`src/rtl/sram_arb_pkg.sv`:
```
// sram_arb_pkg: shared widths, line/address types and grant encoding for the SRAM bank arbiter.
package sram_arb_pkg;
  localparam int DATA_WIDTH = 16;
  localparam int FETCH_WIDTH = 4;
  localparam int ADDR_WIDTH = 8;
  localparam int RESP_DEPTH = 2;
  localparam int LINE_WIDTH = DATA_WIDTH * FETCH_WIDTH;
  typedef logic [DATA_WIDTH-1:0] word_t;
  typedef word_t [FETCH_WIDTH-1:0] line_t;
  typedef logic [ADDR_WIDTH-1:0] addr_t;
  typedef enum logic [1:0] {GNT_NONE, GNT_WR, GNT_RD} grant_e;
endpackage

```
`src/rtl/sram_resp_fifo.sv`:
```
// sram_resp_fifo: 2-entry read response line buffer with push, pop, synchronous flush and count.
module sram_resp_fifo
  import sram_arb_pkg::*;
(
  input  logic                  clk,
  input  logic                  rst_n,
  input  logic                  i_flush,
  input  logic                  i_push,
  input  logic                  i_pop,
  input  logic [LINE_WIDTH-1:0] i_data,
  output logic [LINE_WIDTH-1:0] o_data,
  output logic [1:0]            o_count
);
  logic [LINE_WIDTH-1:0] r_mem [2];
  logic                  r_wr_ptr, r_rd_ptr;
  logic [1:0]            r_count;
  logic                  w_push, w_pop;
  assign w_pop = i_pop & (r_count != 2'd0);
  assign w_push = i_push & ((r_count != 2'd2) | w_pop);
  always_ff @(posedge clk or negedge rst_n) begin
    if (!rst_n) begin
      r_count <= 2'd0;
      r_wr_ptr <= 1'b0;
      r_rd_ptr <= 1'b0;
    end else if (i_flush) begin
      r_count <= 2'd0;
      r_wr_ptr <= 1'b0;
      r_rd_ptr <= 1'b0;
    end else begin
      if (w_push) r_wr_ptr <= ~r_wr_ptr;
      if (w_pop) r_rd_ptr <= ~r_rd_ptr;
      r_count <= r_count + {1'b0, w_push} - {1'b0, w_pop};
    end
  end
  // Storage needs no reset: the head is masked to zero whenever the buffer is empty.
  always_ff @(posedge clk)
    if (w_push && !i_flush) r_mem[r_wr_ptr] <= i_data;
  assign o_data = (r_count != 2'd0) ? r_mem[r_rd_ptr] : '0;
  assign o_count = r_count;
  a_no_overflow: assert property (@(posedge clk) disable iff (!rst_n || i_flush)
    !(i_push && r_count == 2'd2 && !w_pop));
endmodule

```
`src/rtl/sram_bank_arbiter.sv`:
```
// sram_bank_arbiter: round-robin write/read arbitration onto one single-port SRAM bank,
// with read data captured into a 2-entry back-pressured response buffer.
module sram_bank_arbiter
  import sram_arb_pkg::*;
(
  input  logic                  clk,
  input  logic                  rst_n,
  input  logic                  clk_en,
  input  logic                  flush,
  input  logic                  wr_valid,
  output logic                  wr_ready,
  input  logic [ADDR_WIDTH-1:0] wr_addr,
  input  logic [LINE_WIDTH-1:0] wr_data,
  input  logic                  rd_valid,
  output logic                  rd_ready,
  input  logic [ADDR_WIDTH-1:0] rd_addr,
  output logic                  rd_data_valid,
  input  logic                  rd_data_ready,
  output logic [LINE_WIDTH-1:0] rd_data,
  output logic [ADDR_WIDTH-1:0] mem_addr_in_bank,
  output logic                  mem_cen_in_bank,
  output logic                  mem_wen_in_bank,
  output logic [LINE_WIDTH-1:0] mem_data_in_bank,
  input  logic [LINE_WIDTH-1:0] mem_data_out_bank
);
  grant_e     w_gnt;
  logic       r_rr_last, r_rd_inflight;
  logic [1:0] w_count;
  logic       w_gate, w_pop, w_wr_elig, w_rd_elig;
  assign rd_data_valid = w_count != 2'd0;
  assign w_pop = rd_data_valid & rd_data_ready;
  // rst_n in the gate keeps every grant-derived output low during an asynchronous reset.
  assign w_gate = rst_n & clk_en & ~flush;
  assign w_wr_elig = w_gate & wr_valid;
  assign w_rd_elig = w_gate & rd_valid &
    (({1'b0, w_count} + {2'b0, r_rd_inflight}) < (3'd2 + {2'b0, w_pop}));
  always_comb
    w_gnt = (w_wr_elig && (!w_rd_elig || r_rr_last)) ? GNT_WR : w_rd_elig ? GNT_RD : GNT_NONE;
  assign wr_ready = w_gnt == GNT_WR;
  assign rd_ready = w_gnt == GNT_RD;
  assign mem_cen_in_bank = w_gnt != GNT_NONE;
  assign mem_wen_in_bank = wr_ready;
  assign mem_addr_in_bank = wr_ready ? wr_addr : rd_ready ? rd_addr : '0;
  assign mem_data_in_bank = wr_ready ? wr_data : '0;
  always_ff @(posedge clk or negedge rst_n) begin
    if (!rst_n) begin
      r_rr_last <= 1'b1;
      r_rd_inflight <= 1'b0;
    end else if (flush) begin
      r_rr_last <= 1'b1;
      r_rd_inflight <= 1'b0;
    end else begin
      if (w_gnt != GNT_NONE) r_rr_last <= rd_ready;
      r_rd_inflight <= rd_ready;
    end
  end
  // The capture push ignores clk_en so an outstanding bank read is never lost.
  sram_resp_fifo u_resp_fifo (
    .clk     (clk),
    .rst_n   (rst_n),
    .i_flush (flush),
    .i_push  (r_rd_inflight),
    .i_pop   (w_pop & clk_en),
    .i_data  (mem_data_out_bank),
    .o_data  (rd_data),
    .o_count (w_count)
  );
endmodule

```
`config.mk`:
```
export PLATFORM = ihp-sg13g2
export DESIGN_NAME = sram_bank_arbiter
export DESIGN_NICKNAME = d
export VERILOG_FILES = /design/src/rtl/sram_arb_pkg.sv /design/src/rtl/sram_resp_fifo.sv /design/src/rtl/sram_bank_arbiter.sv
export SDC_FILE = /design/constraint.sdc
export NUM_CORES = 1
export LEC_CHECK = 0
export BUFFER_PORTS_ARGS = -buffer_cell sg13g2_buf_2
export CORE_UTILIZATION = 46
export DETAILED_ROUTE_END_ITERATION = 7
export PLACE_DENSITY = 0.79
export SYNTH_ARGS = -nofsm -noshare
export SYNTH_HDL_FRONTEND = slang
export SYNTH_SLANG_ARGS = --single-unit
```
`constraint.sdc`:
```
create_clock -name clk -period 1.9 [get_ports clk]
set_clock_uncertainty 0.2 [all_clocks]
set_input_delay 0.475 -clock clk [delete_from_list [all_inputs] [get_ports clk]]
set_output_delay 0.475 -clock clk [all_outputs]
set_load 0.01 [all_outputs]
```
Yosys cells after proc, flatten, opt, wreduce, memory -nomap -nowiden. Memory sizes are Yosys's and may differ from the RTL's. Index checks and enable logic that the tools add are counted.

Register bits after elaboration: 6. RAM bits: 128. Input port bits: 151. Output and inout port bits: 141. Logic and storage cells: 53. Memories kept: 1.

Add/sub/neg operators: 4. Magnitude comparators: 1. Equality and inequality tests: 3. Multiplexer cells: 16. Bitwise logic cells: 13. Reductions and logical operators: 10.

Memories: u_resp_fifo.r_mem (words 2, width 64, read ports 1, clocked after Yosys merged registers in 0, wr ports 1, RTL line sram_resp_fifo.sv:14) `logic [LINE_WIDTH-1:0] r_mem [2];`.

Operators with widths (count): $mux 64 (2); $mux 8 (2); $reduce_bool 2->1 (5); $and 1x1->1 (9); $mux 1 (9); $mux 2 (3); $add 2x1->3 (1); $add 2x1->3 const A (1); $lt 3x3->1 (1); $not 1->1 (3); $add 2x1->2 (1); $eq 2x1->1 const B (1); $eq 2x2->1 const B (1); $logic_and 1x1->1 (2); $logic_not 1->1 (2); $ne 2x2->1 const B (1); $sub 2x1->2 (1); $logic_or 1x1->1 (1); $or 1x1->1 (1).

Depth between registers and ports, before layout. Gate-level depths: netlist (run 1).

Depth in word-level cells: 12. Mapped depth: 9.

Modules after synthesis. A second synthesis (run 1) with hierarchy kept.

Cells, all modules: 636. Area, all modules: 12571.9 um^2.

Modules (own cells, without submodules): sram_resp_fifo (times used 1, cells each 515, area each 11285.6 um^2, sequential area each 6466.5 um^2); sram_bank_arbiter (times used 1, cells each 121, area each 1286.3 um^2, sequential area each 98.0 um^2).

Worst setup path after synthesis (run 1). OpenSTA, ideal clock, no wires.

Kind: input-to-output. Start: input flush. End: output mem_data_in_bank[10]. Arrival time: 1.275 ns. Data required time: 1.225 ns. Path slack: -0.050 ns. Stages on the path: 9. Buffers on the path: 5. Cell sequence: buf_16 > nand3b_1 > nor2_2 > buf_8 > and2_2 > buf_8 > buf_16 > buf_16 > and2_1.

Cells in the longest elaborated chain, start to end: 10.

Ends and longest elaborated chain: start, declared (RTL line sram_bank_arbiter.sv:9) `input logic flush,`; $not 1->1 (*) (RTL line sram_bank_arbiter.sv:33) `assign w_gate = rst_n & clk_en & ~flush;`; $and 1x1->1 (*) (RTL line sram_bank_arbiter.sv:33); $and 1x1->1 (2 in a row) (RTL line sram_bank_arbiter.sv:35) `assign w_rd_elig = w_gate & rd_valid &`; $logic_not 1->1 (RTL line sram_bank_arbiter.sv:38) `w_gnt = (w_wr_elig && (!w_rd_elig || r_rr_last)) ? GNT_WR : w_rd_elig ? GNT_RD : GNT_NONE;`; $logic_or 1x1->1 (RTL line sram_bank_arbiter.sv:38); $logic_and 1x1->1 (RTL line sram_bank_arbiter.sv:38); $mux 2 (*) (RTL line sram_bank_arbiter.sv:38); $eq 2x1->1 (*) (RTL line sram_bank_arbiter.sv:39) `assign wr_ready = w_gnt == GNT_WR;`; $mux 64 (*) (RTL line sram_bank_arbiter.sv:44) `assign mem_data_in_bank = wr_ready ? wr_data : '0;`; end, declared (RTL line sram_bank_arbiter.sv:23) `output logic [LINE_WIDTH-1:0] mem_data_in_bank,`.

Mark *: on every way between the ends. The rest lies on a longest branch, timed or not.

Worst setup path in the final report (run 1).
Start: register u_resp_fifo.r_count[0], in the netlist u_resp_fifo.o_count[0]. End: output mem_data_in_bank[31].

Cells in the longest elaborated chain, start to end: 11.

Ends and longest elaborated chain: start, declared (RTL line sram_resp_fifo.sv:16) `logic [1:0] r_count;`; start signal, assigned (RTL line sram_resp_fifo.sv:32) `r_count <= r_count + {1'b0, w_push} - {1'b0, w_pop};`; $reduce_bool 2->1 (RTL line sram_bank_arbiter.sv:30) `assign rd_data_valid = w_count != 2'd0;`; $and 1x1->1 (RTL line sram_bank_arbiter.sv:31) `assign w_pop = rd_data_valid & rd_data_ready;`; $add 2x1->3 (RTL line sram_bank_arbiter.sv:36) `(({1'b0, w_count} + {2'b0, r_rd_inflight}) < (3'd2 + {2'b0, w_pop}));`; $lt 3x3->1 (*) (RTL line sram_bank_arbiter.sv:36); $and 1x1->1 (*) (RTL line sram_bank_arbiter.sv:35); $logic_not 1->1 (RTL line sram_bank_arbiter.sv:38); $logic_or 1x1->1 (RTL line sram_bank_arbiter.sv:38); $logic_and 1x1->1 (RTL line sram_bank_arbiter.sv:38); $mux 2 (*) (RTL line sram_bank_arbiter.sv:38); $eq 2x1->1 (*) (RTL line sram_bank_arbiter.sv:39); $mux 64 (*) (RTL line sram_bank_arbiter.sv:44).

Marked as above.

==> summary.md, run 1 <==
| Metric | Value |
|---|---|
| Hold Vio Cnt, Final | 0 |
| Part of the total power dissipated in sequential elements | 0.517 |
| Root buffer cell | sg13g2_buf_8 |
| Unique cell type count in the Yosys netlist | 27 |
| Vertical die dimension | between 200 and 250 um |
| Combined global-route utilization of all metal layers | 0.09376 |
| Layout area overhead | 44.22% |
| First-pass detailed-route iteration total | 4 |
| Routed wirelength normalized by instance count | about 25 um |
| Final worst path period share | 1.047 |
| Clk slew on worst S/H paths | 0.02 ns |
| Internal power | between 7000 and 8000 uW |
| Initial Util | 0.4708 |
| Core box area | between 0.02 and 0.03 sq mm |
| Least setup slack across all paths after layout | -0.08976 ns |
| Via-to-Cell Ratio | about 5 |
| Max cap viols | 0 |
| Clock Power Share | 0.413 |
| Worst-case headroom to the max-slew limit | 0.9185 |
| Maximum level of the CTS H-tree | 5 |
| Largest buffer count on any clock path | 3 |
| Later-pin clock latency in the skew report | between 0.3 and 0.4 ns |
| Count of vias placed by the detailed router | 5664 |
| VDD IR-drop max | between 5 and 6 mV |
| Top-level I/O count | between 200 and 300 |
| Hold EP | u_resp_fifo.r_mem[1][23] |
| Vias in the first global route | roughly 6200 |
| Count of synthesis-stage warnings from yosys | 1 |
| Global-route wire length before repair | ~43000 um |
| Share of final-layout standard cells stronger than drive strength 1 | 0.3561 |
| Clock tree from TritonCTS | done |
| Register-to-register setup slack | ~0.19 ns |
| Number of well taps | 0 |
| Max-fanout violation count | 1 |
| Hold buffer count at cts | 0 |
| Worst hold path class | in2reg |
| Number of flip-flops and latches in the synthesized netlist | between 100 and 150 |
| Violation count after the first detailed-routing iteration | about 200 |
| Metal3 WL post-DR | approximately 13000 um |
| Sum of routed wire segments on Metal2 | about 16000 um |
| Area of all placed cells without fillers | between 0.015 and 0.02 sq mm |
| Mean instance size in the synthesized netlist | roughly 20 sq um |
| Routed wl Metal4 | a little under 400 um |
| Number of antenna cells inserted | 0 |
| Combinational group share of total power | 0.070 |
| Cell depth of the worst hold path | 2 |
| Sink Count | 134 |
| Setup slack at placement | -0.05166 ns |
| Layout net count | approximately 1300 |
| Number of standard-cell rows in the floorplan | 43 |
| Maximum clock frequency | 502.6 MHz |
| Total gr overflow | 0 |
| Number of setup violations in the final report | between 70 and 80 |
| Placed wire-length estimate | ~23000 um |
| Fraction of power spent switching nets | 0.1617 |
| Post-Synthesis Cells | around 640 |
| Antenna violations before repair | 0 |
| Element type at the critical path start | register |
| Failing checks | fanout limit, setup timing |
| Final period demand of the worst path | roughly 2.0 ns |
| End-of-flow core utilization | 0.6791 |
| Maximum number of pins on one net before global-route repair | 17 |
| RSZ-0062 raised after global routing | true |
| Slew of the pin with the lowest slew margin | between 0.2 and 0.25 ns |
| WL final | 29450 um |
| Clock buffers created by TritonCTS | around 50 |
| Netlist area before placement | approximately 0.013 sq mm |
| Gp weighted congestion | around 0.67 |
| FF-to-FF Start | u_resp_fifo.o_count[0] |
| Number of buffer cells added on primary ports | approximately 290 |
| Share of synthesized area occupied by flip-flops and latches | 0.5180 |
| Cell area power density | 467.6 mW/mm^2 |
| Kind of end point of the critical path | output port |
| Placed Instance Area | 0.01625 sq mm |
| Outcome | finished, violations left |
| Worst reg-to-reg path cell count | 9 |
| Hold Path Origin | mem_data_out_bank[23] |
| Arrival time reported for the critical path endpoint | about 1.3 ns |
| Highest fanout seen on the critical path | 7 |
| Switch Pwr | 1382 uW |
| Max-slew violation total from the final report | 0 |
| Endpoint required time on the critical path | roughly 1.2 ns |
| Cell leakage power | around 0.70 uW |
| Worst Setup Path Type | reg2out |
| Count of antenna-violating nets left after detailed routing | 0 |
| Worst R2R End | u_resp_fifo.r_mem[1][3] |
| Post-detailed-route DRC marker count | 0 |
| Die X-Extent | around 200 um |
| Full die area | slightly above 0.04 sq mm |
## cell usage after synthesis, drive strengths merged
cell	n	area share
inv	12	0.0052
nor2	9	0.0054
nor4	1	0.00086
and3	1	0.0010
a22oi	2	0.0017
nor2b	1	0.00072
and4	1	0.0011
buf	52	0.076
o21ai	11	0.0079
nand3b	1	0.0010
nor3	2	0.0014
xnor2	3	0.0034
or3	2	0.0020
a21oi	67	0.048
dfrbpq	134	0.52
nand2b	65	0.047
and2	68	0.049
nand3	10	0.0072
mux2	130	0.19
nand2	65	0.037
tiehi	1	0.00057
## per-stage QoR
stage / TNS [ns] / power, uW / hold slack, ns / std cells
detailed placement: -2.851 / 5019 / 0.1096 / 1090
finish: -3.861 / 8547 / 0.1063 / 1157
global route: -11.91 / 8817 / 0.06636 / 1157
floorplan: -2.512 / 4779 / 0.09896 / 765
global placement: -2.888 / 4987 / 0.1085 / 1090
CTS: -4.250 / 8577 / 0.06792 / 1150
## power by group through the flow
stage | combinational (uW) | sequential [uW] | clock (uW)
floorplan | 376 | 4400 | 0
global placement | 548 | 4440 | 0
detailed placement | 566 | 4450 | 0
CTS | 581 | 4420 | 3570
global route | 661 | 4450 | 3710
finish | 599 | 4420 | 3530
## repair_timing
| item | 4_1_cts | 5_1_grt |
|---|---|---|
| hold endpoints to repair | 0 | 0 |
| setup endpoints to repair | 132 | 133 |
| resized for setup | 18 | 38 |
| setup buffers | 5 | 7 |
| gates cloned | 0 | 0 |
| pin swaps | 30 | 17 |
## critical path, cell delays in order, from the launching register on
cell             delay, ns
sg13g2_dfrbpq_2       0.20
sg13g2_o21ai_1        0.10
sg13g2_a22oi_1        0.11
sg13g2_and2_2         0.17
sg13g2_buf_8          0.11
sg13g2_buf_8          0.08
sg13g2_and2_1         0.10
sg13g2_buf_2          0.09
## final cells by class
cell class	instances	area (sq um)
fill	1239	8638
sequential	134	6574
multi-input combinational	439	5097
timing repair buffer	389	4075
clock buffer	49	1504
tie	128	929.0
inverter	12	67.13
clock inverter	6	32.66
## worst max path at each step
stage                                 startpoint              endpoint  slack [ns]  cells past startpoint
after floorplan                            flush  mem_data_in_bank[10]       -0.05                      9
after global placement                     flush  mem_data_in_bank[43]       -0.05                      8
after detailed placement                   flush  mem_data_in_bank[11]       -0.05                      8
after CTS                 u_resp_fifo.o_count[0]  mem_data_in_bank[20]       -0.08                      7
after global routing      u_resp_fifo.o_count[0]  mem_data_in_bank[21]       -0.18                      7
final                     u_resp_fifo.o_count[0]  mem_data_in_bank[31]       -0.09                      7
## routing by layer
layer / vias to the layer above / share of wire / GRT usage
Metal5: - / 0 / 0
Metal4: 0 / 0.013 / 0
Metal3: 60 / 0.43 / 0.1512
Metal2: 2463 / 0.55 / 0.2319
Metal1: 3141 / - / -
## sequential cells by signal, summed over array words and instances (netlist names)
name                  cells
r_rd_inflight             1
r_rr_last                 1
u_resp_fifo.r_wr_ptr      1
u_resp_fifo.r_rd_ptr      1
u_resp_fifo.o_count       2
u_resp_fifo.r_mem       128
## placed cells by master (no fill, tap or decap), types with 13 or more instances in the layout
| master | count |
|---|---|
| sg13g2_buf_8 | 63 |
| sg13g2_and2_1 | 67 |
| sg13g2_tiehi | 128 |
| sg13g2_dfrbpq_1 | 129 |
| sg13g2_buf_2 | 305 |
| sg13g2_buf_1 | 38 |
| sg13g2_mux2_1 | 130 |
| sg13g2_a21oi_1 | 63 |
| sg13g2_buf_16 | 19 |
| sg13g2_buf_4 | 13 |
| sg13g2_inv_1 | 17 |
| sg13g2_nand2_1 | 65 |
| sg13g2_nand2b_1 | 65 |
## cells by family after synthesis
kind of cell | Yosys count | synth area share
AOI/OAI and AO/OA | 80 | 0.05755
buffers and inverters | 64 | 0.08103
and+or+nand+nor | 226 | 0.1533
DFF | 134 | 0.5180
muxes | 130 | 0.1861
xor gates and xnor gates | 3 | 0.003436
other | 1 | 0.0005727
(Power assumes the default switching activity.)
==> run 2, diff against run 1 <==
--- a/config.mk
+++ b/config.mk
@@ -9,6 +9,7 @@
 export CORE_UTILIZATION = 46
 export DETAILED_ROUTE_END_ITERATION = 7
 export PLACE_DENSITY = 0.79
+export REMOVE_ABC_BUFFERS = 1
 export SYNTH_ARGS = -nofsm -noshare
 export SYNTH_HDL_FRONTEND = slang
 export SYNTH_SLANG_ARGS = --single-unit
==> summary.md, run 2 (synthesis results as in run 1) <==
| Metric | Value |
|---|---|
| Vias in the first global route | between 6000 and 7000 |
| Max cap viols | 0 |
| Final period demand of the worst path | 2.019 ns |
| WL final | approximately 30000 um |
| Maximum level of the CTS H-tree | 5 |
| Core box area | approximately 0.027 sq mm |
| First element of the critical path | u_resp_fifo.o_count[0] |
| Cell depth of the worst hold path | 2 |
| Clock Power Share | 0.412 |
| Maximum clock frequency | about 500 MHz |
| Maximum number of pins on one net before global-route repair | 17 |
| Antenna violations before repair | 0 |
| Arrival time reported for the critical path endpoint | between 1 and 1.5 ns |
| RSZ-0062 raised after global routing | true |
| Die X-Extent | ~200 um |
| Routed wl Metal4 | 644 um |
| Sum of routed wire segments on Metal2 | 17740 um |
| Via-to-Cell Ratio | roughly 5.0 |
| Slew of the pin with the lowest slew margin | roughly 0.20 ns |
| Violation count after the first detailed-routing iteration | about 270 |
| Cell leakage power | roughly 0.70 uW |
| Layout area overhead | 43.02% |
| Number of buffer cells added on primary ports | between 200 and 300 |
| Element type at the critical path start | register |
| Worst hold path class | in2reg |
| Count of vias placed by the detailed router | 5851 |
| Max-fanout violation count | 1 |
| Number of antenna cells inserted | 0 |
| Combinational group share of total power | 0.070 |
| FF-to-FF Start | u_resp_fifo.o_count[0] |
| Kind of end point of the critical path | output port |
| Part of the total power dissipated in sequential elements | 0.518 |
| Cell area power density | 470.4 mW/mm^2 |
| Placed wire-length estimate | about 24000 um |
| Largest buffer count on any clock path | 3 |
| Highest fanout seen on the critical path | 7 |
| Initial Util | 0.4708 |
| Post-detailed-route DRC marker count | 0 |
| Root buffer cell | sg13g2_buf_8 |
| First-pass detailed-route iteration total | 4 |
| Register with the most flip-flops | u_resp_fifo.r_mem |
| Cell count after placement | between 1000 and 1500 |
| Outcome | finished, violations left |
| Internal power | 7157 uW |
| Setup slack at placement | -0.08588 ns |
| Vertical die dimension | roughly 200 um |
| VDD IR-drop max | ~7.3 mV |
| Total gr overflow | 0 |
| Layout net count | between 1000 and 1500 |
| Max-slew violation total from the final report | 0 |
| Sink Count | roughly 130 |
| Clk slew on worst S/H paths | around 0.020 ns |
| Register-to-register setup slack | about 0.29 ns |
| Share of final-layout standard cells stronger than drive strength 1 | 0.3468 |
| Combined global-route utilization of all metal layers | 0.09386 |
| Later-pin clock latency in the skew report | 0.36 ns |
| Worst-case headroom to the max-slew limit | 0.9209 |
| Switch Pwr | about 1400 uW |
| Number of setup violations in the final report | between 80 and 90 |
| Most frequent standard cell in the layout excluding fill and tap cells | sg13g2_buf_2 |
| Metal3 WL post-DR | 11630 um |
| Commonest cells after routing, fill and taps aside | sg13g2_buf_2, sg13g2_mux2_1, sg13g2_dfrbpq_1, sg13g2_tiehi, sg13g2_and2_1 |
| Count of placed standard cells in the final layout, fillers left out | about 1200 |
| Full die area | a little over 0.04 sq mm |
| Top-level I/O count | 292 |
| Worst reg-to-reg path cell count | 8 |
| Failing checks | fanout limit, setup timing |
| Number of well taps | 0 |
| Worst Setup Path Type | reg2out |
| Final worst path period share | 1.063 |
| Routed wirelength normalized by instance count | 25.83 um |
| Fraction of power spent switching nets | 0.1604 |
| Clock buffers created by TritonCTS | 49 |
| Count of antenna-violating nets left after detailed routing | 0 |
| Hold buffer count at cts | 0 |
| Hold Vio Cnt, Final | 0 |
| Endpoint required time on the critical path | roughly 1.2 ns |
| Flip-flop count of the largest register, all copies and words added | 128 |
| Global-route wire length before repair | about 43000 um |
| Gp weighted congestion | just over 0.5 |
| Least setup slack across all paths after layout | -0.1192 ns |
| Hold Path Origin | mem_data_out_bank[23] |
| Clock tree from TritonCTS | done |
| Number of standard-cell rows in the floorplan | 43 |
| DR top layer | Metal4 |
==> run 2: changes by cell type in the layout (fill, tap and decap cells not counted), moves of 2 or more <==
| cell | change |
|---|---|
| sg13g2_buf_8 | -11 |
| sg13g2_buf_1 | +10 |
| sg13g2_buf_2 | +7 |
| sg13g2_a21oi_1 | +2 |
| sg13g2_a21oi_2 | -2 |
==> run 2: path summary, 6_finish.rpt <==
kind                                       endpoint
max                            mem_data_in_bank[39]
min                        u_resp_fifo.r_mem[1][23]
max reg2reg                u_resp_fifo.r_mem[1][54]
min reg2reg                u_resp_fifo.r_mem[1][23]
max in group asynchronous      u_resp_fifo.r_rd_ptr
min in group asynchronous             r_rd_inflight
==> run 2: per-layer routing <==
metal | track usage | vias up
Metal5 | 0 | -
Metal1 | - | 3160
Metal3 | 0.1398 | 95
Metal4 | 0 | 0
Metal2 | 0.2468 | 2596
==> run 2: power groups by stage <==
stage / registers (uW) / logic, uW / clock network [uW]
5_1_grt: 4440 / 654 / 3690
3_3_place_gp: 4440 / 553 / 0
4_1_cts: 4420 / 583 / 3550
2_1_floorplan: 4410 / 350 / 0
3_5_place_dp: 4450 / 567 / 0
6_report: 4420 / 595 / 3520
==> run 2: area by class of cell <==
type	instances	area, sq um
Clock inverter	6	32.66
Timing Repair Buffer	394	3937
Inverter	12	65.32
Fill cell	1271	8791
Multi-Input combinational cell	439	5086
Sequential cell	134	6572
Clock buffer	49	1504
Tie cell	128	929.0
==> run 2: worst max-delay path: stages, from the launching register on <==
cell and delay, ns:
sg13g2_dfrbpq_2 0.20, sg13g2_o21ai_1 0.11, sg13g2_a22oi_1 0.12, sg13g2_and2_2 0.17, sg13g2_buf_8 0.11, sg13g2_buf_8 0.07
sg13g2_and2_1 0.10, sg13g2_buf_2 0.10
==> run 2: repair_timing <==
action	in CTS	in global routing
setup buffers	9	0
pin swaps	26	29
resized for setup	23	16
setup endpoints to repair	125	129
==> run 2: per-stage QoR <==
| stage | util | total power [uW] | instance area [sq um] | hold slack [ns] | TNS (ns) |
|---|---|---|---|---|---|
| floorplan | - | 4755 | 12630 | 0.09985 | -226.49 |
| global placement | 0.6051 | 4990 | 16290 | 0.1080 | -1.613 |
| detailed placement | 0.6051 | 5014 | 16290 | 0.1096 | -2.547 |
| CTS | 0.6685 | 8557 | 17990 | 0.08411 | -5.397 |
| global route | 0.6734 | 8787 | 18130 | 0.06154 | -13.38 |
| finish | 0.6734 | 8526 | 18130 | 0.1067 | -5.667 |
==> run 3, diff against run 2 <==
--- a/config.mk
+++ b/config.mk
@@ -6,10 +6,13 @@
 export NUM_CORES = 1
 export LEC_CHECK = 0
 export BUFFER_PORTS_ARGS = -buffer_cell sg13g2_buf_2
-export CORE_UTILIZATION = 46
+export CELL_PAD_IN_SITES_DETAIL_PLACEMENT = 1
+export CELL_PAD_IN_SITES_GLOBAL_PLACEMENT = 1
+export CORE_UTILIZATION = 36
 export DETAILED_ROUTE_END_ITERATION = 7
-export PLACE_DENSITY = 0.79
+export PLACE_DENSITY_LB_ADDON = 0.1
 export REMOVE_ABC_BUFFERS = 1
 export SYNTH_ARGS = -nofsm -noshare
 export SYNTH_HDL_FRONTEND = slang
 export SYNTH_SLANG_ARGS = --single-unit
+export TNS_END_PERCENT = 30
==> summary.md, run 3 (synthesis results as in run 1) <==
| Metric | Value |
|---|---|
| Worst R2R End | u_resp_fifo.r_mem[0][39] |
| Number of setup violations in the final report | between 70 and 80 |
| Cell at the slowest stage of the critical path | sg13g2_dfrbpq_1 |
| Part of the total power dissipated in sequential elements | 0.516 |
| Layout area overhead | 44.38% |
| Worst Setup Path Type | reg2out |
| FF-to-FF Start | u_resp_fifo.o_count[1] |
| Die X-Extent | about 220 um |
| Number of buffer cells added on primary ports | slightly below 300 |
| Final total power | 8549 uW |
| Largest buffer count on any clock path | 3 |
| Later-pin clock latency in the skew report | 0.36 ns |
| Least setup slack across all paths after layout | -0.07895 ns |
| Combinational group share of total power | 0.070 |
| Top-level I/O count | roughly 290 |
| Fraction of power spent switching nets | 0.1621 |
| Number of well taps | 0 |
| Register-to-register setup slack | 0.37 ns |
| Failing checks | fanout limit, setup timing |
| WL final | about 33000 um |
| Outcome | finished, violations left |
| Internal power | roughly 7200 uW |
| Share of final-layout standard cells stronger than drive strength 1 | 0.3546 |
| Violation count after the first detailed-routing iteration | around 240 |
| Clk slew on worst S/H paths | roughly 0.03 ns |
| Final period demand of the worst path | 1.979 ns |
| Total gr overflow | 0 |
| Root buffer cell | sg13g2_buf_8 |
| Number of standard-cell rows in the floorplan | 49 |
| Kind of end point of the critical path | output port |
| Max-slew violation total from the final report | 0 |
| Placed wire-length estimate | around 27000 um |
| Max-fanout violation count | 1 |
| Antenna violations before repair | 0 |
| Maximum number of pins on one net before global-route repair | 17 |
| Setup slack at placement | -0.09247 ns |
| Number of antenna cells inserted | 0 |
| Combined global-route utilization of all metal layers | 0.08536 |
| Hold EP | u_resp_fifo.r_mem[1][38] |
| Initial Util | 0.3655 |
| Clock Power Share | 0.414 |
| DR top layer | Metal4 |
| Total negative setup slack | -3.699 ns |
| Maximum clock frequency | 505.3 MHz |
| Routed wl Metal4 | between 300 and 400 um |
| Core box area | roughly 0.035 sq mm |
| Slew of the pin with the lowest slew margin | between 0.2 and 0.25 ns |
| Count of vias placed by the detailed router | 5830 |
| VDD IR-drop max | 4.964 mV |
| Worst hold slack | around 0.11 ns |
| Cell leakage power | approximately 1.1 uW |
| Worst stage delay on the critical path | 0.20 ns |
| Count of placed standard cells in the final layout, fillers left out | ~1200 |
| CP Cell Sequence | and2_1, a22oi_1, and2_2, buf_8, buf_16, and2_1, buf_8 |
| Element type at the critical path start | register |
| Full die area | about 0.050 sq mm |
| Sink Count | 134 |
| Endpoint required time on the critical path | about 1.2 ns |
| Gp weighted congestion | between 0.5 and 0.6 |
| Sum of routed wire segments on Metal2 | between 15000 and 20000 um |
| Final worst path period share | 1.042 |
| Hold Path Origin | mem_data_out_bank[38] |
| Highest fanout seen on the critical path | 8 |
| Maximum level of the CTS H-tree | 5 |
| Max cap viols | 0 |
| Hold Vio Cnt, Final | 0 |
| Clock buffers created by TritonCTS | slightly below 50 |
| Most frequent standard cell in the layout excluding fill and tap cells | sg13g2_buf_2 |
| Post-detailed-route DRC marker count | 0 |
| Arrival time reported for the critical path endpoint | roughly 1.3 ns |
| First-pass detailed-route iteration total | 5 |
| Cell count after placement | 1098 |
| Cell area power density | around 470 mW/mm^2 |
| Cell depth of the worst hold path | 2 |
| Vias in the first global route | around 6500 |
| Switch Pwr | approximately 1400 uW |
| Worst hold path class | in2reg |
| Worst-case headroom to the max-slew limit | 0.9202 |
| Global-route wire length before repair | ~48000 um |
| RSZ-0062 raised after global routing | true |
| Count of antenna-violating nets left after detailed routing | 0 |
| Worst reg-to-reg path cell count | 7 |
| Metal3 WL post-DR | between 10000 and 15000 um |
| Clock tree from TritonCTS | done |
| Flip-flop count of the largest register, all copies and words added | between 100 and 150 |
| Register with the most flip-flops | u_resp_fifo.r_mem |
| Via-to-Cell Ratio | just over 5 |
| Vertical die dimension | about 220 um |
| Layout net count | between 1000 and 1500 |
| Routed wirelength normalized by instance count | 28.38 um |
| Commonest cells after routing, fill and taps aside | sg13g2_buf_2, sg13g2_dfrbpq_1, sg13g2_mux2_1, sg13g2_tiehi, sg13g2_and2_1 |
| Hold buffer count at cts | 0 |
==> run 3: cell types whose count changed in the layout (fill, tap and decap cells not counted), sizes merged <==
cell / before / now
buf: 443 / 440
==> run 3: what timing repair did <==
| item | 4_1_cts | 5_1_grt |
|---|---|---|
| cloned | 0 | 0 |
| setup endpoints to repair | 123 | 128 |
| resized for setup | 35 | 17 |
| setup buffers | 4 | 2 |
| pin swaps | 37 | 17 |
==> run 3: area by class of cell <==
type	count	area, sq um
fill	2276	16380
sequential	134	6570
multi-input combinational	439	5091
timing repair buffer	391	4104
clock buffer	49	1504
tie	128	929.0
inverter	12	67.13
clock inverter	6	32.66
==> run 3: critical path: cells and delay by family, from the launching register on <==
family          cells  cell delay, ns
flops               1            0.20
buf+inv             3            0.28
compound gates      1            0.09
simple gates        3            0.36
==> run 3: metrics by stage <==
stage          utilization  cell area (sq um)
6_report            0.5277              18300
2_1_floorplan            -              12630
5_1_grt             0.5277              18300
3_5_place_dp        0.4709              16330
3_3_place_gp        0.4709              16330
4_1_cts             0.5227              18120
==> run 3: layer usage <==
| layer | global-route usage | up-vias |
|---|---|---|
| Metal5 | 0 | - |
| Metal4 | 0 | 0 |
| Metal3 | 0.1304 | 47 |
| Metal2 | 0.2200 | 2633 |
| Metal1 | - | 3150 |
==> run 3: how the worst max path moves through the flow <==
stage	start	end	slack, ns	cells past startpoint
floorplan	rd_data_ready	u_resp_fifo.r_mem[1][0]	-2.52	4
global placement	flush	mem_data_in_bank[12]	-0.06	8
detailed placement	flush	mem_data_in_bank[46]	-0.09	8
finish	r_rr_last	mem_data_in_bank[37]	-0.08	7
CTS	u_resp_fifo.o_count[0]	mem_data_in_bank[26]	-0.11	7
global route	u_resp_fifo.o_count[0]	mem_data_in_bank[37]	-0.22	7
==> run 3: power by group through the flow <==
stage	logic, uW	registers (uW)	clock network, uW
2_1_floorplan	350	4410	0
3_3_place_gp	560	4440	0
3_5_place_dp	570	4450	0
4_1_cts	589	4420	3600
5_1_grt	664	4440	3740
6_report	596	4410	3540
